===== config.mk =====
export PLATFORM = ihp-sg13g2
export DESIGN_NAME = vrf_operand_fetch
export DESIGN_NICKNAME = d
export VERILOG_FILES = /design/src/rtl/vpu_pkg.sv /design/src/rtl/vof_mask_gen.sv /design/src/rtl/vrf_operand_fetch.sv
export SDC_FILE = /design/constraint.sdc
export NUM_CORES = 1
export LEC_CHECK = 0
export ABC_CLOCK_PERIOD_IN_PS = 2200
export CAP_MARGIN = 20
export CORE_UTILIZATION = 62
export DETAILED_ROUTE_END_ITERATION = 7
export DONT_BUFFER_PORTS = 1
export PLACE_DENSITY = 0.83
export SLEW_MARGIN = 40
export SYNTH_ARGS = -nofsm -noshare
export SYNTH_HDL_FRONTEND = slang
export SYNTH_SLANG_ARGS = --single-unit

===== constraint.sdc =====
create_clock -name clk -period 2.2 [get_ports clk]
set_input_delay 0.44 -clock clk [delete_from_list [all_inputs] [get_ports clk]]
set_output_delay 0.44 -clock clk [all_outputs]
set_load 0.005 [all_outputs]

===== src/rtl/vpu_pkg.sv =====
// Shared VPU constants and the operand-fetch FSM state encoding.
package vpu_pkg;

   localparam int unsigned NBANK    = 8;
   localparam int unsigned DEPTH    = 128;
   localparam int unsigned EW       = 32;
   localparam int unsigned AW       = 7;
   localparam int unsigned VLEN_W   = 11;
   localparam int unsigned VLEN_MAX = 1024;

   typedef enum logic [2:0] {
      StIdle,
      StRdA,
      StRdB,
      StCapB,
      StPresent,
      StDone
   } vof_state_e;

endpackage


===== src/rtl/vof_mask_gen.sv =====
// Tail-mask generation: active lanes and last-row flag for a given row of a vector.
module vof_mask_gen
   import vpu_pkg::*;
#(
   parameter int unsigned NBANK = vpu_pkg::NBANK
) (
   input  logic [VLEN_W-1:0] i_vlen,
   input  logic [AW-1:0]     i_row,
   output logic [NBANK-1:0]  o_mask,
   output logic              o_last
);

   logic [31:0] w_rows;
   logic [31:0] w_rem;

   always_comb begin
      w_rows = (32'(i_vlen) + NBANK - 1) / NBANK;
      w_rem  = 32'(i_vlen) % NBANK;
      o_last = ((32'(i_row) + 32'd1) == w_rows);
      // A full final row (rem == 0) keeps every lane.
      if (!o_last || (w_rem == 32'd0)) begin
         o_mask = '1;
      end else begin
         o_mask = NBANK'((32'd1 << w_rem) - 32'd1);
      end
   end

endmodule


===== src/rtl/vrf_operand_fetch.sv =====
// Fetches operand row pairs from the VRF (A then B per row) and presents them to the lanes.
module vrf_operand_fetch
   import vpu_pkg::*;
#(
   parameter int unsigned NBANK = vpu_pkg::NBANK,
   parameter int unsigned DEPTH = vpu_pkg::DEPTH,
   parameter int unsigned EW    = vpu_pkg::EW
) (
   input  logic                clk,
   input  logic                rstn,
   input  logic                start_valid,
   output logic                start_ready,
   input  logic [AW-1:0]       src1_base,
   input  logic [AW-1:0]       src2_base,
   input  logic [VLEN_W-1:0]   vlen,
   output logic                vrf_read,
   output logic [AW-1:0]       vrf_addr,
   input  logic [NBANK*EW-1:0] vrf_rdata,
   output logic                op_valid,
   input  logic                op_ready,
   output logic [NBANK*EW-1:0] op_a,
   output logic [NBANK*EW-1:0] op_b,
   output logic [NBANK-1:0]    op_mask,
   output logic                op_last,
   output logic                busy,
   output logic                done
);

   vof_state_e          r_state;
   vof_state_e          w_state_d;
   logic [AW-1:0]       r_src1;
   logic [AW-1:0]       r_src2;
   logic [AW-1:0]       r_row;
   logic [VLEN_W-1:0]   r_vlen;
   logic [NBANK*EW-1:0] r_op_a;
   logic [NBANK*EW-1:0] r_op_b;

   logic [VLEN_W-1:0]   w_vlen_clamped;
   logic [NBANK-1:0]    w_mask;
   logic                w_last;
   logic [NBANK*EW-1:0] w_lane_keep;
   logic [AW-1:0]       w_base;
   logic [AW:0]         w_addr_sum;
   logic [AW-1:0]       w_addr;

   assign w_vlen_clamped = (vlen > VLEN_W'(VLEN_MAX)) ? VLEN_W'(VLEN_MAX) : vlen;

   vof_mask_gen #(
      .NBANK (NBANK)
   ) u_mask_gen (
      .i_vlen (r_vlen),
      .i_row  (r_row),
      .o_mask (w_mask),
      .o_last (w_last)
   );

   always_comb begin
      w_lane_keep = '0;
      for (int k = 0; k < int'(NBANK); k++) begin
         w_lane_keep[k*EW +: EW] = {EW{w_mask[k]}};
      end
   end

   // Base addresses wrap around the bank depth.
   assign w_base     = (r_state == StRdB) ? r_src2 : r_src1;
   assign w_addr_sum = {1'b0, w_base} + {1'b0, r_row};
   assign w_addr     = AW'(32'(w_addr_sum) % DEPTH);

   always_comb begin
      w_state_d   = r_state;
      start_ready = 1'b0;
      vrf_read    = 1'b0;
      vrf_addr    = '0;
      op_valid    = 1'b0;
      busy        = 1'b1;
      done        = 1'b0;
      unique case (r_state)
         StIdle: begin
            busy        = 1'b0;
            start_ready = 1'b1;
            if (start_valid) begin
               w_state_d = (vlen == '0) ? StDone : StRdA;
            end
         end
         StRdA: begin
            vrf_read  = 1'b1;
            vrf_addr  = w_addr;
            w_state_d = StRdB;
         end
         StRdB: begin
            vrf_read  = 1'b1;
            vrf_addr  = w_addr;
            w_state_d = StCapB;
         end
         StCapB: begin
            w_state_d = StPresent;
         end
         StPresent: begin
            op_valid = 1'b1;
            if (op_ready) begin
               w_state_d = w_last ? StDone : StRdA;
            end
         end
         StDone: begin
            done      = 1'b1;
            w_state_d = StIdle;
         end
         default: begin
            w_state_d = StIdle;
         end
      endcase
   end

   assign op_a    = op_valid ? r_op_a : '0;
   assign op_b    = op_valid ? r_op_b : '0;
   assign op_mask = op_valid ? w_mask : '0;
   assign op_last = op_valid & w_last;

   always_ff @(posedge clk or negedge rstn) begin
      if (!rstn) begin
         r_state <= StIdle;
         r_src1  <= '0;
         r_src2  <= '0;
         r_vlen  <= '0;
         r_row   <= '0;
         r_op_a  <= '0;
         r_op_b  <= '0;
      end else begin
         r_state <= w_state_d;
         if ((r_state == StIdle) && start_valid) begin
            r_src1 <= src1_base;
            r_src2 <= src2_base;
            r_vlen <= w_vlen_clamped;
            r_row  <= '0;
         end
         if ((r_state == StPresent) && op_ready && !w_last) begin
            r_row <= r_row + AW'(1);
         end
         // Read data lags the strobe by one cycle: A lands in RD_B, B lands in CAP_B.
         if (r_state == StRdB) begin
            r_op_a <= vrf_rdata & w_lane_keep;
         end
         if (r_state == StCapB) begin
            r_op_b <= vrf_rdata & w_lane_keep;
         end
      end
   end

endmodule


* Yosys cells after proc, flatten, opt, wreduce, memory -nomap -nowiden
Index checks and enable logic that the tools add are counted.
** Word-level totals
- Flip-flop bits (word level) :: 547
- Bits in latches :: 0
- RAM bits :: 0
- ROM bits :: 0
- Input bits :: 285
- Output and inout bits :: 533
- Logic and storage cells :: 55
- Memories :: 0
** Operators by class
- Add/sub/neg operators :: 6
- $mul :: 0
- Div/mod/pow operators :: 0
- Order comparisons :: 1
- Equal/unequal tests :: 8
- Shift operators :: 1
- Muxes and demuxes :: 19
- Bitwise operators :: 2
- Reduce and logical (&&, ||, !) cells :: 11
** Operators with widths (count)
- 256-bit two-way mux :: 2
- 256-bit bitwise AND :: 1
- 32-bit by 29-bit equality test with 1-bit output :: 1
- 32-bit logical NOT :: 1
- 32-bit by 1-bit subtractor with 32-bit output (second input constant) :: 1
- 7-bit two-way mux :: 4
- 8-bit two-way mux :: 2
- 3-bit case mux with 5 select lines :: 1
- 11-bit by 4-bit adder with 12-bit output (second input constant) :: 1
- 3-bit two-way mux :: 4
- 11-bit greater-than comparator (second input constant) :: 1
- 11-bit logical NOT :: 1
- 11-bit two-way mux :: 1
- 7-bit by 1-bit adder with 8-bit output (second input constant) :: 1
- 1-bit by 3-bit left shift with 8-bit output (first input constant) :: 1
- 8-bit by 1-bit subtractor with 8-bit output (second input constant) :: 1
- 7-bit by 1-bit adder with 7-bit output (second input constant) :: 1
- 7-bit adder :: 1
- 3-bit by 2-bit equality test with 1-bit output (second input constant) :: 2
- 3-bit equality test (second input constant) :: 2
- 1-bit two-way mux :: 5
- 2-bit inequality test (second input constant) :: 2
- 3-bit by 1-bit equality test with 1-bit output (second input constant) :: 1
- 1-bit logical AND :: 3
- 7 further kinds :: 7

* Depth between registers and ports, before layout
Gate-level depths: netlist of the first run.
- Depth after elaboration :: 7
- Gate-level depth with buffers :: 14
- Mapped depth without buffers :: 8

* Hierarchy
A second synthesis of the first run with hierarchy kept.
** Second synthesis, totals
- Cell total of the unflattened synthesis :: 2826
- Area, all modules :: 46252.2 um2
** By module, submodules not included
- vrf_operand_fetch :: instances 1, cells each 2741, area an instance 45334.2 um2, sequential area each 26796.9 um2
- vof_mask_gen :: instances 1, cells each 85, area an instance 918.0 um2, sequential area each 0.0 um2

* Worst setup path before layout of the first run
OpenSTA, ideal clock, no wires.
- Path type :: register to output
- From :: register r_vlen[4]
- To :: output port op_mask[4]
- Arrival time :: 1615 ps
- Required time :: 1760 ps
- Slack :: 145 ps
- Stages on the path, launching flop included :: 15
- Cell sequence :: dfrbpq_1 buf_8 nand3_1 buf_4 or3_2 buf_4 xnor2_1 a221oi_1 a221oi_1 buf_8 and4_1 buf_8 buf_16 buf_16 nor2_1
** Between the ends
- Word-level cells in the longest chain between the ends :: 7
** Ends and longest elaborated chain
- start: declaration :: RTL line vrf_operand_fetch.sv:34 : logic [VLEN_W-1:0] r_vlen;
- start signal: assignment :: RTL line vrf_operand_fetch.sv:133 : r_vlen <= w_vlen_clamped;
- 11-bit by 4-bit adder with 12-bit output :: RTL line vof_mask_gen.sv:17 : w_rows = (32'(i_vlen) + NBANK - 1) / NBANK;
- 32-bit by 1-bit subtractor with 32-bit output :: RTL line vof_mask_gen.sv:17
- 32-bit by 29-bit equality test with 1-bit output :: RTL line vof_mask_gen.sv:19 : o_last = ((32'(i_row) + 32'd1) == w_rows);
- 1-bit logical NOT :: RTL line vof_mask_gen.sv:21 : if (!o_last || (w_rem == 32'd0)) begin
- 1-bit logical OR :: RTL line vof_mask_gen.sv:21
- 8-bit two-way mux :: RTL line vof_mask_gen.sv:21
- 8-bit two-way mux :: RTL line vrf_operand_fetch.sv:116 : assign op_mask = op_valid ? w_mask : '0;
- end: declaration :: RTL line vrf_operand_fetch.sv:23 : output logic [NBANK-1:0] op_mask,
Every way passes these cells.

* Worst setup path after layout of the first run
- From :: register r_vlen[4]
- To :: output port op_last
** Between the ends
- Word-level cells in the longest chain between the ends :: 4
** Ends and longest elaborated chain
- 11-bit by 4-bit adder with 12-bit output :: RTL line vof_mask_gen.sv:17
- 32-bit by 1-bit subtractor with 32-bit output :: RTL line vof_mask_gen.sv:17
- 32-bit by 29-bit equality test with 1-bit output :: RTL line vof_mask_gen.sv:19
- 1-bit bitwise AND :: RTL line vrf_operand_fetch.sv:117 : assign op_last = op_valid & w_last;
- end: declaration :: RTL line vrf_operand_fetch.sv:24 : output logic op_last,
Every way passes these cells.

==> results of run 1 <==
[metrics by stage]
stage	total power [mW]	worst slack (ns)
floorplan	28.3	0.145
global placement	31.0	-0.387
detailed placement	31.8	-0.470
CTS	42.0	-0.196
global route	44.1	-0.257
finish	42.6	-0.124
[repair_timing]
item	in CTS	in global routing
resized for setup	114	99
setup buffers	90	23
setup endpoints to repair	279	429
pin swaps	25	21
[placed cells by master (no fill, tap or decap), types with 4 or more instances in the layout]
master	Yosys	final
dfrbpq_1	547	539
buf_1	153	429
and4_2	0	7
xnor2_1	15	15
a21oi_1	271	266
inv_1	13	11
and2_1	519	514
a21o_1	13	12
dfrbpq_2	0	8
nor3_2	2	7
nor3_1	9	4
buf_2	57	68
nand3b_1	5	5
nand2b_1	12	12
and4_1	11	4
buf_8	48	32
xor2_1	5	5
a21oi_2	0	5
mux2_2	0	4
a221oi_1	7	7
nand3_1	19	19
nand2_1	919	917
o21ai_1	211	211
a22oi_1	8	8
buf_16	8	114
nor2_1	32	26
mux2_1	90	86
nor2b_1	6	5
and2_2	0	5
buf_4	6	21
nor2_2	1	7
and3_1	6	6
or3_1	7	7
[state kept, by name, indices dropped and copies added, names as in the netlist]
register	flops
r_op_a	256
r_op_b	256
r_row	7
r_src1	7
r_src2	7
r_state	3
r_vlen	11
[path summary, 6_finish.rpt]
path,endpoint,depth (start not counted)
worst max-delay path,op_last,11
worst min-delay path,r_op_a[181],0
worst max register to register,r_op_b[58],15
worst min register to register,r_op_a[159],2
max in group asynchronous,r_op_b[184],7
min in group clk,r_op_b[245],2
[worst reg2reg max path, delay by kind of cell, from the launching register on]
| kind | cells | stage delay, ns |
|---|---|---|
| buf+inv | 8 | 0.82 |
| flops | 1 | 0.21 |
| compound gates | 1 | 0.10 |
| simple gates | 6 | 0.85 |
[logic make-up (layout without fill, tap and decap cells)]
logic type / count (synthesis) / count (layout)
mux: 90 / 90
simple gates: 1557 / 1557
xor+xnor: 20 / 20
compound gates: 510 / 510
flops: 547 / 547
buf+inv: 285 / 677
[layer usage]
layer	part of all wire, %	wire length [µm]
Metal2	46	63100
Metal3	44	59100
Metal4	9.4	12700
Metal5	0.60	810
[power groups by stage]
stage	logic [mW]	registers, mW	clock network [mW]
2_1_floorplan	7.10	21.2	0
3_3_place_gp	8.85	22.2	0
3_5_place_dp	9.50	22.3	0
4_1_cts	10.2	22.3	9.52
5_1_grt	11.6	22.6	9.89
6_report	10.6	22.4	9.59
[layout make-up]
type | count | area, µm² | area share [%]
repair buffers | 566 | 5520 | 9.81
inverters | 13 | 74.4 | 0.132
multi-input cells | 2177 | 19400 | 34.4
clock buffers | 98 | 4450 | 7.91
flip-flops and latches | 547 | 26800 | 47.7
==> out/qor.yml, run 1 <==
fin_ws_ns: -0.124
min_period_ns: 2.32
seqPwrFrac_pct: 52.5
syn_to_final_growth_pct: 14.0
syn_avg_cell_area_um2: 16.4
critPathSlowestCell: "dfrbpq_2"
synth_top_area_share_pct: 54.4
cts_hold_buffers: 0
taps: 0
pin_count: 818
p_leak_nw: 1880
nNetsFinal: 3676
diodes: 0
cts.clk_slew.worst_paths_ns: 0.02
critPathArrivalTime_ns: 1.88
drt_iter0_drc: 2225
nFillCells: 3253
synthTopCellsByCount: "919 x nand2_1, 547 x dfrbpq_1, 519 x and2_1, 271 x a21oi_1, 211 x o21ai_1"
yosysTopAreaCell: "dfrbpq_1"
clock_power_share_pct: 22.5
cpPeakStageDelay_ns: 0.21
cp-end-kind: "output port"
critPathLaunchType: "flop"
power_frac_comb_pct: 25.0
hold_slack_ns: 0.216
synth_area_leaders: "dfrbpq_1 54%, nand2_1 14%, and2_1 9.6%"
grt_pass1_vias: 22729
top_usage_layer: "Metal2"
synth-xor-area-share_pct: 0.589
syn_nets: 3294
drive_above_1_share_pct: 8.44
fin_util_pct: 71.4
p_int_mw: 31.1
drc: 0
via_count: 24478
avgViaCountPerCell: 7.20
drt-wirelength-per-cell_um: 39.9
grt_pass1_wl_um: 189000
hold_class: "in -> async"
synth.most_common_cell: "nand2_1"
setup_tns_ns: -0.674
outcome: "finished with violations"
cts_sinks: 547
placementRows: 74
fmax_ghz: 0.430
final_max_slew_viol_count: 0
clock_path_buffers: 3
synth_simple_gate_area_share_pct: 25.5
ys_seq_elements: 547
netlist_area_um2: 49300
rsz0062_at_grt: "true"
antenna_found_initial: 0
synth_compound_area_share_pct: 9.59
use_metal2_pct: 40.0
place_inst: 3124
post_dp_cell_area_um2: 49700
clock_latency_ns: 0.32
drt_first_pass_iters: 5
hold_viol: 0
grt_overflow: 0
ant_nets: 0
cp_top_family: "simple AND/OR/NAND/NOR gates"
die_h_um: 317
ys_types: 33
wl_um: 136000
hpwlAfterDp_um: 99500
relSlewSlack_pct: 86.2
cp.required_ns: 1.76
r2r_start: "r_vlen[4]"
place_congestion: 0.662
die_area_um2: 100000
core_um2: 78700
cp_max_fo: 6
synthCells: 3009
cp_num_buf_inv: 4
min_period_over_period_pct: 106
grt_use_metal4_pct: 1.67
drv_fanout: 1
cts-root-buf: "buf_16"
synth_mux_area_share_pct: 3.31
setup_viol: 8
metal3_usage_pct: 24.8
tightest_slew_ns: 0.347
ir_worst_vdd_uv: 14900
ff2ff_setup_slack_ns: 0.09
synth_comb_area_leader: "simple AND/OR/NAND/NOR gates"
crit_type: "reg -> out"
numCtsBuffers: 86
crit_chain: "nand3_1 -> buf_2 -> nor3_2 -> or4_1 -> nand3_1 -> buf_1 -> nor3_2 -> buf_4 -> buf_1 -> nand2_2 -> nor2_2"
start_util_pct: 62.7
startpoint: "r_vlen[4]"
power.net_switching_mw: 11.4
violations: "fanout limit, setup timing"
grt.total_usage_pct: 16.3
ys_seq_area_share_pct: 54.4
final_area_um2: 56200
grt_max_degree: 290
portBuffers: 0
ys_warn_count: 1
finClkSkew_ns: 0.00712
cts_tree: "built"
ys.flop_type: "dfrbpq_1"
powerDensity_nw_per_um2: 757
die_w_um: 317
cap_viol_max_count: 0
fin_cells: 3401
h-tree-depth: 4
swShare_pct: 26.8
Power figures use the tool's default switching activity.
==> inputs of run 2 (changes only) <==
--- a/config.mk
+++ b/config.mk
@@ -7,6 +7,7 @@
 export LEC_CHECK = 0
 export ABC_CLOCK_PERIOD_IN_PS = 2200
 export CAP_MARGIN = 20
+export CORE_MARGIN = 24
 export CORE_UTILIZATION = 62
 export DETAILED_ROUTE_END_ITERATION = 7
 export DONT_BUFFER_PORTS = 1
==> out/qor.yml, run 2 (synthesis gave the netlist of run 1 again) <==
cp.required_ns: 2.41  # +0.65 ns
avgViaCountPerCell: 7.33  # +1.8%
diodes: 0  # unchanged
cp_max_fo: 6  # unchanged
crit_type: "reg -> reg"
finClkSkew_ns: 0.0130  # +0.00590 ns
grt.total_usage_pct: 15.7  # -0.55 points
cpPeakStageDelay_ns: 0.21  # about the same
grt_pass1_vias: 22649  # -0.35%
numCtsBuffers: 86  # unchanged
wl_um: 141000  # +4.1%
drt_iter0_drc: 2355  # +5.8%
wl_metal4_um: 13000  # +2.0%
hpwlAfterDp_um: 105000  # +6.0%
fin_ws_ns: -0.215  # -0.0911 ns
taps: 0  # unchanged
clock_latency_ns: 0.33  # about the same
drt-wirelength-per-cell_um: 42.4  # +6.2%
ir_worst_vdd_uv: 18400  # +24%
critPathLaunchType: "flop"
die_w_um: 330  # +4.1%
final_max_slew_viol_count: 0  # unchanged
dr_wl_metal3_um: 60600  # +2.4%
pin_count: 818  # unchanged
outcome: "finished with violations"
p_leak_nw: 1880  # +0.12%
fmax_ghz: 0.414  # -3.8%
h-tree-depth: 4  # unchanged
powerDensity_nw_per_um2: 768  # +1.4%
cts_tree: "built"
hold_viol: 0  # unchanged
dpl_worst_slack_ns: -0.0603  # +0.410 ns
hold_class: "in -> async"
fin_util_pct: 71.6  # +0.19 points
cts_sinks: 547  # unchanged
final_common_cell: "nand2_1"
cap_viol_max_count: 0  # unchanged
most-common-layout-cells: "915 x nand2_1, 538 x dfrbpq_1, 513 x and2_1"
die_area_um2: 109000  # +8.4%
core_um2: 77700  # -1.2%
cp-end-kind: "flop"
nFillCells: 3030  # -6.9%
nNetsFinal: 3609  # -1.8%
rsz0062_at_grt: "true"
min_period_ns: 2.41  # +0.0911 ns
grt_max_degree: 548  # +89%
start_util_pct: 63.4  # +0.75 points
relSlewSlack_pct: 55.4  # -31 points
grt_pass1_wl_um: 193000  # +2.3%
clock_path_buffers: 3  # unchanged
syn_to_final_growth_pct: 13.0
die_h_um: 330  # +4.1%
place_congestion: 0.637  # -3.9%
cts_hold_buffers: 0  # unchanged
crit_top_cell: "buf_1"
ant_nets: 0  # unchanged
drv_fanout: 3  # +2
antenna_found_initial: 0  # unchanged
critPathSlowestCell: "dfrbpq_2"
cp_num_buf_inv: 21  # +17
placementRows: 73  # -1.4%
cts.clk_slew.worst_paths_ns: 0.03  # about the same
tightest_slew_ns: 1.12  # +0.772 ns
grt_overflow: 0  # unchanged
drt_first_pass_iters: 5  # unchanged
cts-root-buf: "buf_16"
min_period_over_period_pct: 110  # +4.1 points
portBuffers: 0  # unchanged
cp_top_family: "buffers and inverters"
reg.largest.list: "r_op_a (256), r_op_b (256), r_vlen (11)"
drc: 0  # unchanged
total_power_mw: 42.8  # +0.48%
drive_above_1_share_pct: 8.58  # +0.14 points
via_count: 24427  # -0.21%
critPathArrivalTime_ns: 2.62  # +0.74 ns
violations: "fanout limit, setup timing"
metal2_length_um: 67000  # +6.2%
setup_viol: 10  # +2
-- run 2: what timing repair did --
| action | in CTS | in global routing |
|---|---|---|
| setup buffers | 79 | 58 |
| endpoints found under the setup margin | 319 | 765 |
| pin swaps | 28 | 27 |
| gates resized for setup | 63 | 103 |
| endpoints found under the hold margin | 0 | 0 |
-- run 2: per-layer routing --
| metal | GRT usage [%] | up-vias | part of all wire (%) |
|---|---|---|---|
| Metal1 | - | 10749 | - |
| Metal2 | 38.6 | 11925 | 47 |
| Metal3 | 24.1 | 1672 | 43 |
| Metal4 | 1.89 | 81 | 9.2 |
| Metal5 | 0 | - | 0.52 |
-- run 2: cell type report --
| type | instances | area (µm²) | share of cell area (%) |
|---|---|---|---|
| Sequential cell | 547 | 26800 | 48.2 |
| Inverter | 13 | 79.8 | 0.143 |
| Multi-Input combinational cell | 2177 | 19400 | 34.8 |
| Timing Repair Buffer | 499 | 4970 | 8.92 |
| Clock buffer | 98 | 4450 | 7.98 |
-- run 2: worst paths after layout --
path	endpoint	from	slack [ns]	cells past startpoint
worst max register to register	r_row[4]	r_row[0]	-0.21	26
worst min register to register	r_op_a[246]	r_op_a[246]	0.28	2
min in group clk	r_op_a[47]	vrf_rdata[47]	0.21	2
worst max-delay path	r_row[4]	r_row[0]	-0.21	26
max in group asynchronous	r_op_b[30]	rstn	0.44	2
worst min-delay path	r_op_a[199]	rstn	0.21	0
-- run 2: metrics by stage --
stage | TNS (ns) | std cells | hold slack, ns | area, µm²
2_1_floorplan | 0 | 3009 | 0.261 | 49300
3_3_place_gp | 0 | 3118 | 0.271 | 49600
3_5_place_dp | -0.445 | 3118 | 0.275 | 49600
4_1_cts | -4.71 | 3295 | 0.154 | 55000
5_1_grt | -15.11 | 3334 | 0.144 | 55700
6_report | -1.31 | 3334 | 0.213 | 55700
-- run 2: where the power goes --
group	internal, mW	switching (mW)
registers	20.2	2.12
logic	4.48	6.30
clock network	6.46	3.17
==> inputs of run 3 (changes only) <==
--- a/config.mk
+++ b/config.mk
@@ -15,4 +15,5 @@
 export SLEW_MARGIN = 40
 export SYNTH_ARGS = -nofsm -noshare
 export SYNTH_HDL_FRONTEND = slang
+export SYNTH_HIERARCHICAL = 1
 export SYNTH_SLANG_ARGS = --single-unit
==> out/qor.yml, run 3 <==
final_max_slew_viol_count: 0  # unchanged
wl_um: 127000  # -10%
avgViaCountPerCell: 7.11  # -3.0%
cp.required_ns: 1.76  # -0.65 ns
grt_pass1_vias: 20782  # -8.2%
fmax_ghz: 0.419  # +1.3%
grt_overflow: 0  # unchanged
die_w_um: 321  # -2.7%
final_common_cell: "nand2_1"
syn_avg_cell_area_um2: 16.4  # about the same
core_um2: 73300  # -5.7%
syn_to_final_growth_pct: 12.9  # about the same
drt_first_pass_iters: 5  # unchanged
cp_num_buf_inv: 1  # -95%
placementRows: 71  # -2.7%
drv_fanout: 3  # unchanged
cts-root-buf: "buf_8"
hold_class: "in -> reg"
reg.largest.list: "r_op_a (256), r_op_b (256), r_vlen (11)"
grt_max_degree: 548  # unchanged
ys.flop_type: "dfrbpq_1"
diodes: 0  # unchanged
taps: 0  # unchanged
rsz0062_at_grt: "true"
syn_nets: 3111  # -5.6%
synth_area_leaders: "dfrbpq_1 58%, nand2_1 12%, o21ai_1 10%"
via_count: 21963  # -10%
fin_util_pct: 71.2  # -0.37 points
synth.most_common_cell: "nand2_1"
critPathLaunchType: "flop"
final_area_um2: 52200  # -6.2%
critPathSlowestCell: "or4_2"
use_metal2_pct: 35.5  # -3.1 points
drt-wirelength-per-cell_um: 41.2  # -2.8%
ant_nets: 0  # unchanged
seq_area_um2: 26800  # about the same
critPathArrivalTime_ns: 1.94  # -0.68 ns
metal3_usage_pct: 25.0  # +0.89 points
hold_viol: 0  # unchanged
violations: "fanout limit, setup timing"
grt_pass1_wl_um: 176000  # -8.7%
nFillCells: 3041  # +0.36%
synth_top_area_share_pct: 57.9  # +3.6 points
cp_max_fo: 4  # -2
place_congestion: 0.661  # +3.9%
drive_above_1_share_pct: 7.77  # -0.81 points
synthCells: 2826  # -6.1%
ir_worst_vdd_uv: 23400  # +27%
start_util_pct: 63.1  # -0.30 points
drc: 0  # unchanged
tightest_slew_ns: 1.05  # -0.0657 ns
setup_tns_ns: -1.15  # +0.163 ns
clock_path_buffers: 3  # unchanged
cts.clk_slew.worst_paths_ns: 0.03  # about the same
synthTopCellsByCount: "790 x nand2_1, 547 x dfrbpq_1, 535 x o21ai_1, 530 x and2_1, 153 x buf_1"
min_period_ns: 2.38  # -0.0309 ns
hpwlAfterDp_um: 98900  # -6.1%
yosysTopAreaCell: "dfrbpq_1"
top_usage_layer: "Metal2"
min_period_over_period_pct: 108  # -1.4 points
relSlewSlack_pct: 58.0  # +2.6 points
fin_ws_ns: -0.184  # +0.0309 ns
cp_top_family: "simple AND/OR/NAND/NOR gates"
crit_chain: "nand3_1 -> nor3_2 -> nand4_1 -> nand4_1 -> o21ai_1 -> buf_2 -> or4_2 -> and2_1"
p_leak_nw: 1750  # -6.8%
cts_sinks: 547  # unchanged
ys_types: 40  # +21%
ys_seq_elements: 547  # unchanged
pin_count: 818  # unchanged
die_area_um2: 103000  # -5.3%
crit_type: "reg -> out"
setup_viol: 10  # unchanged
cpPeakStageDelay_ns: 0.31  # +0.10 ns
powerDensity_nw_per_um2: 773  # +0.67%
grt_use_metal4_pct: 1.45  # -0.43 points
ys_seq_area_share_pct: 57.9  # +3.6 points
h-tree-depth: 4  # unchanged
clock_latency_ns: 0.42  # +0.09 ns
ys_warn_count: 4  # +3
cts_tree: "built"
multi_input_area_um2: 17500  # -9.5%
cap_viol_max_count: 0  # unchanged
antenna_found_initial: 0  # unchanged
nNetsFinal: 3364  # -6.8%
finClkSkew_ns: 0.00908  # -0.00394 ns
dpl_worst_slack_ns: 0.0761  # +0.136 ns
netlist_area_um2: 46300  # -6.2%
post_dp_cell_area_um2: 47000  # -5.3%
crit_top_cell: "nand4_1"
outcome: "finished with violations"
drt_iter0_drc: 2048  # -13%
cp-end-kind: "output port"
portBuffers: 0  # unchanged
most-common-layout-cells: "784 x nand2_1, 536 x dfrbpq_1, 535 x o21ai_1"
cts_hold_buffers: 0  # unchanged
die_h_um: 321  # -2.7%
grt.total_usage_pct: 15.2  # -0.51 points
numCtsBuffers: 86  # unchanged
## run 3: report_power, final
part	internal (mW)	switching [mW]
Combinational	3.11	5.62
Sequential	20.1	2.08
Clock	6.43	3.09
## run 3: layout make-up
class	instances	area share (%)
Clock buffer	98	8.47
Inverter	22	0.261
Multi-Input combinational cell	2027	33.6
Sequential cell	547	51.3
Tie cell	1	0.0139
Timing Repair Buffer	394	6.35
## run 3: what timing repair did
action / in CTS / in global routing
endpoints found under the setup margin: 358 / 566
setup buffers: 32 / 24
pin swaps: 25 / 31
gates resized for setup: 41 / 73
## run 3: worst paths after layout
check | from | endpoint | slack, ns | cells past startpoint
setup / recovery | r_vlen[3] | op_mask[2] | -0.18 | 8
hold / removal | op_ready | r_state[2] | 0.12 | 1
setup reg to reg | r_vlen[0] | r_row[3] | -0.01 | 17
hold reg to reg | r_op_b[36] | r_op_b[36] | 0.28 | 2
max in group asynchronous | rstn | r_op_a[91] | 0.56 | 2
min in group asynchronous | rstn | r_op_a[21] | 0.83 | 1
## run 3: through the flow
step / power, mW / std cells / hold WS (ns)
final: 40.4 / 3089 / 0.125
after global routing: 42.0 / 3089 / 0.0622
after CTS: 39.8 / 3064 / 0.0818
after detailed placement: 30.0 / 2934 / 0.275
after global placement: 29.4 / 2933 / 0.270
after floorplan: 26.9 / 2826 / 0.262
## run 3: logic make-up after synthesis
logic type	synth area share, %
muxes	0.788
xor gates and xnor gates	0.565
other	0.0157
and+or+nand+nor	25.1
buffers and inverters	4.32
DFF	57.9
AOI/OAI and AO/OA	11.3
## run 3: layer usage
metal | up-vias | routed length, µm
Metal5 | - | 450
Metal4 | 38 | 9000
Metal3 | 1147 | 58500
Metal2 | 10691 | 59200
Metal1 | 10087 | -
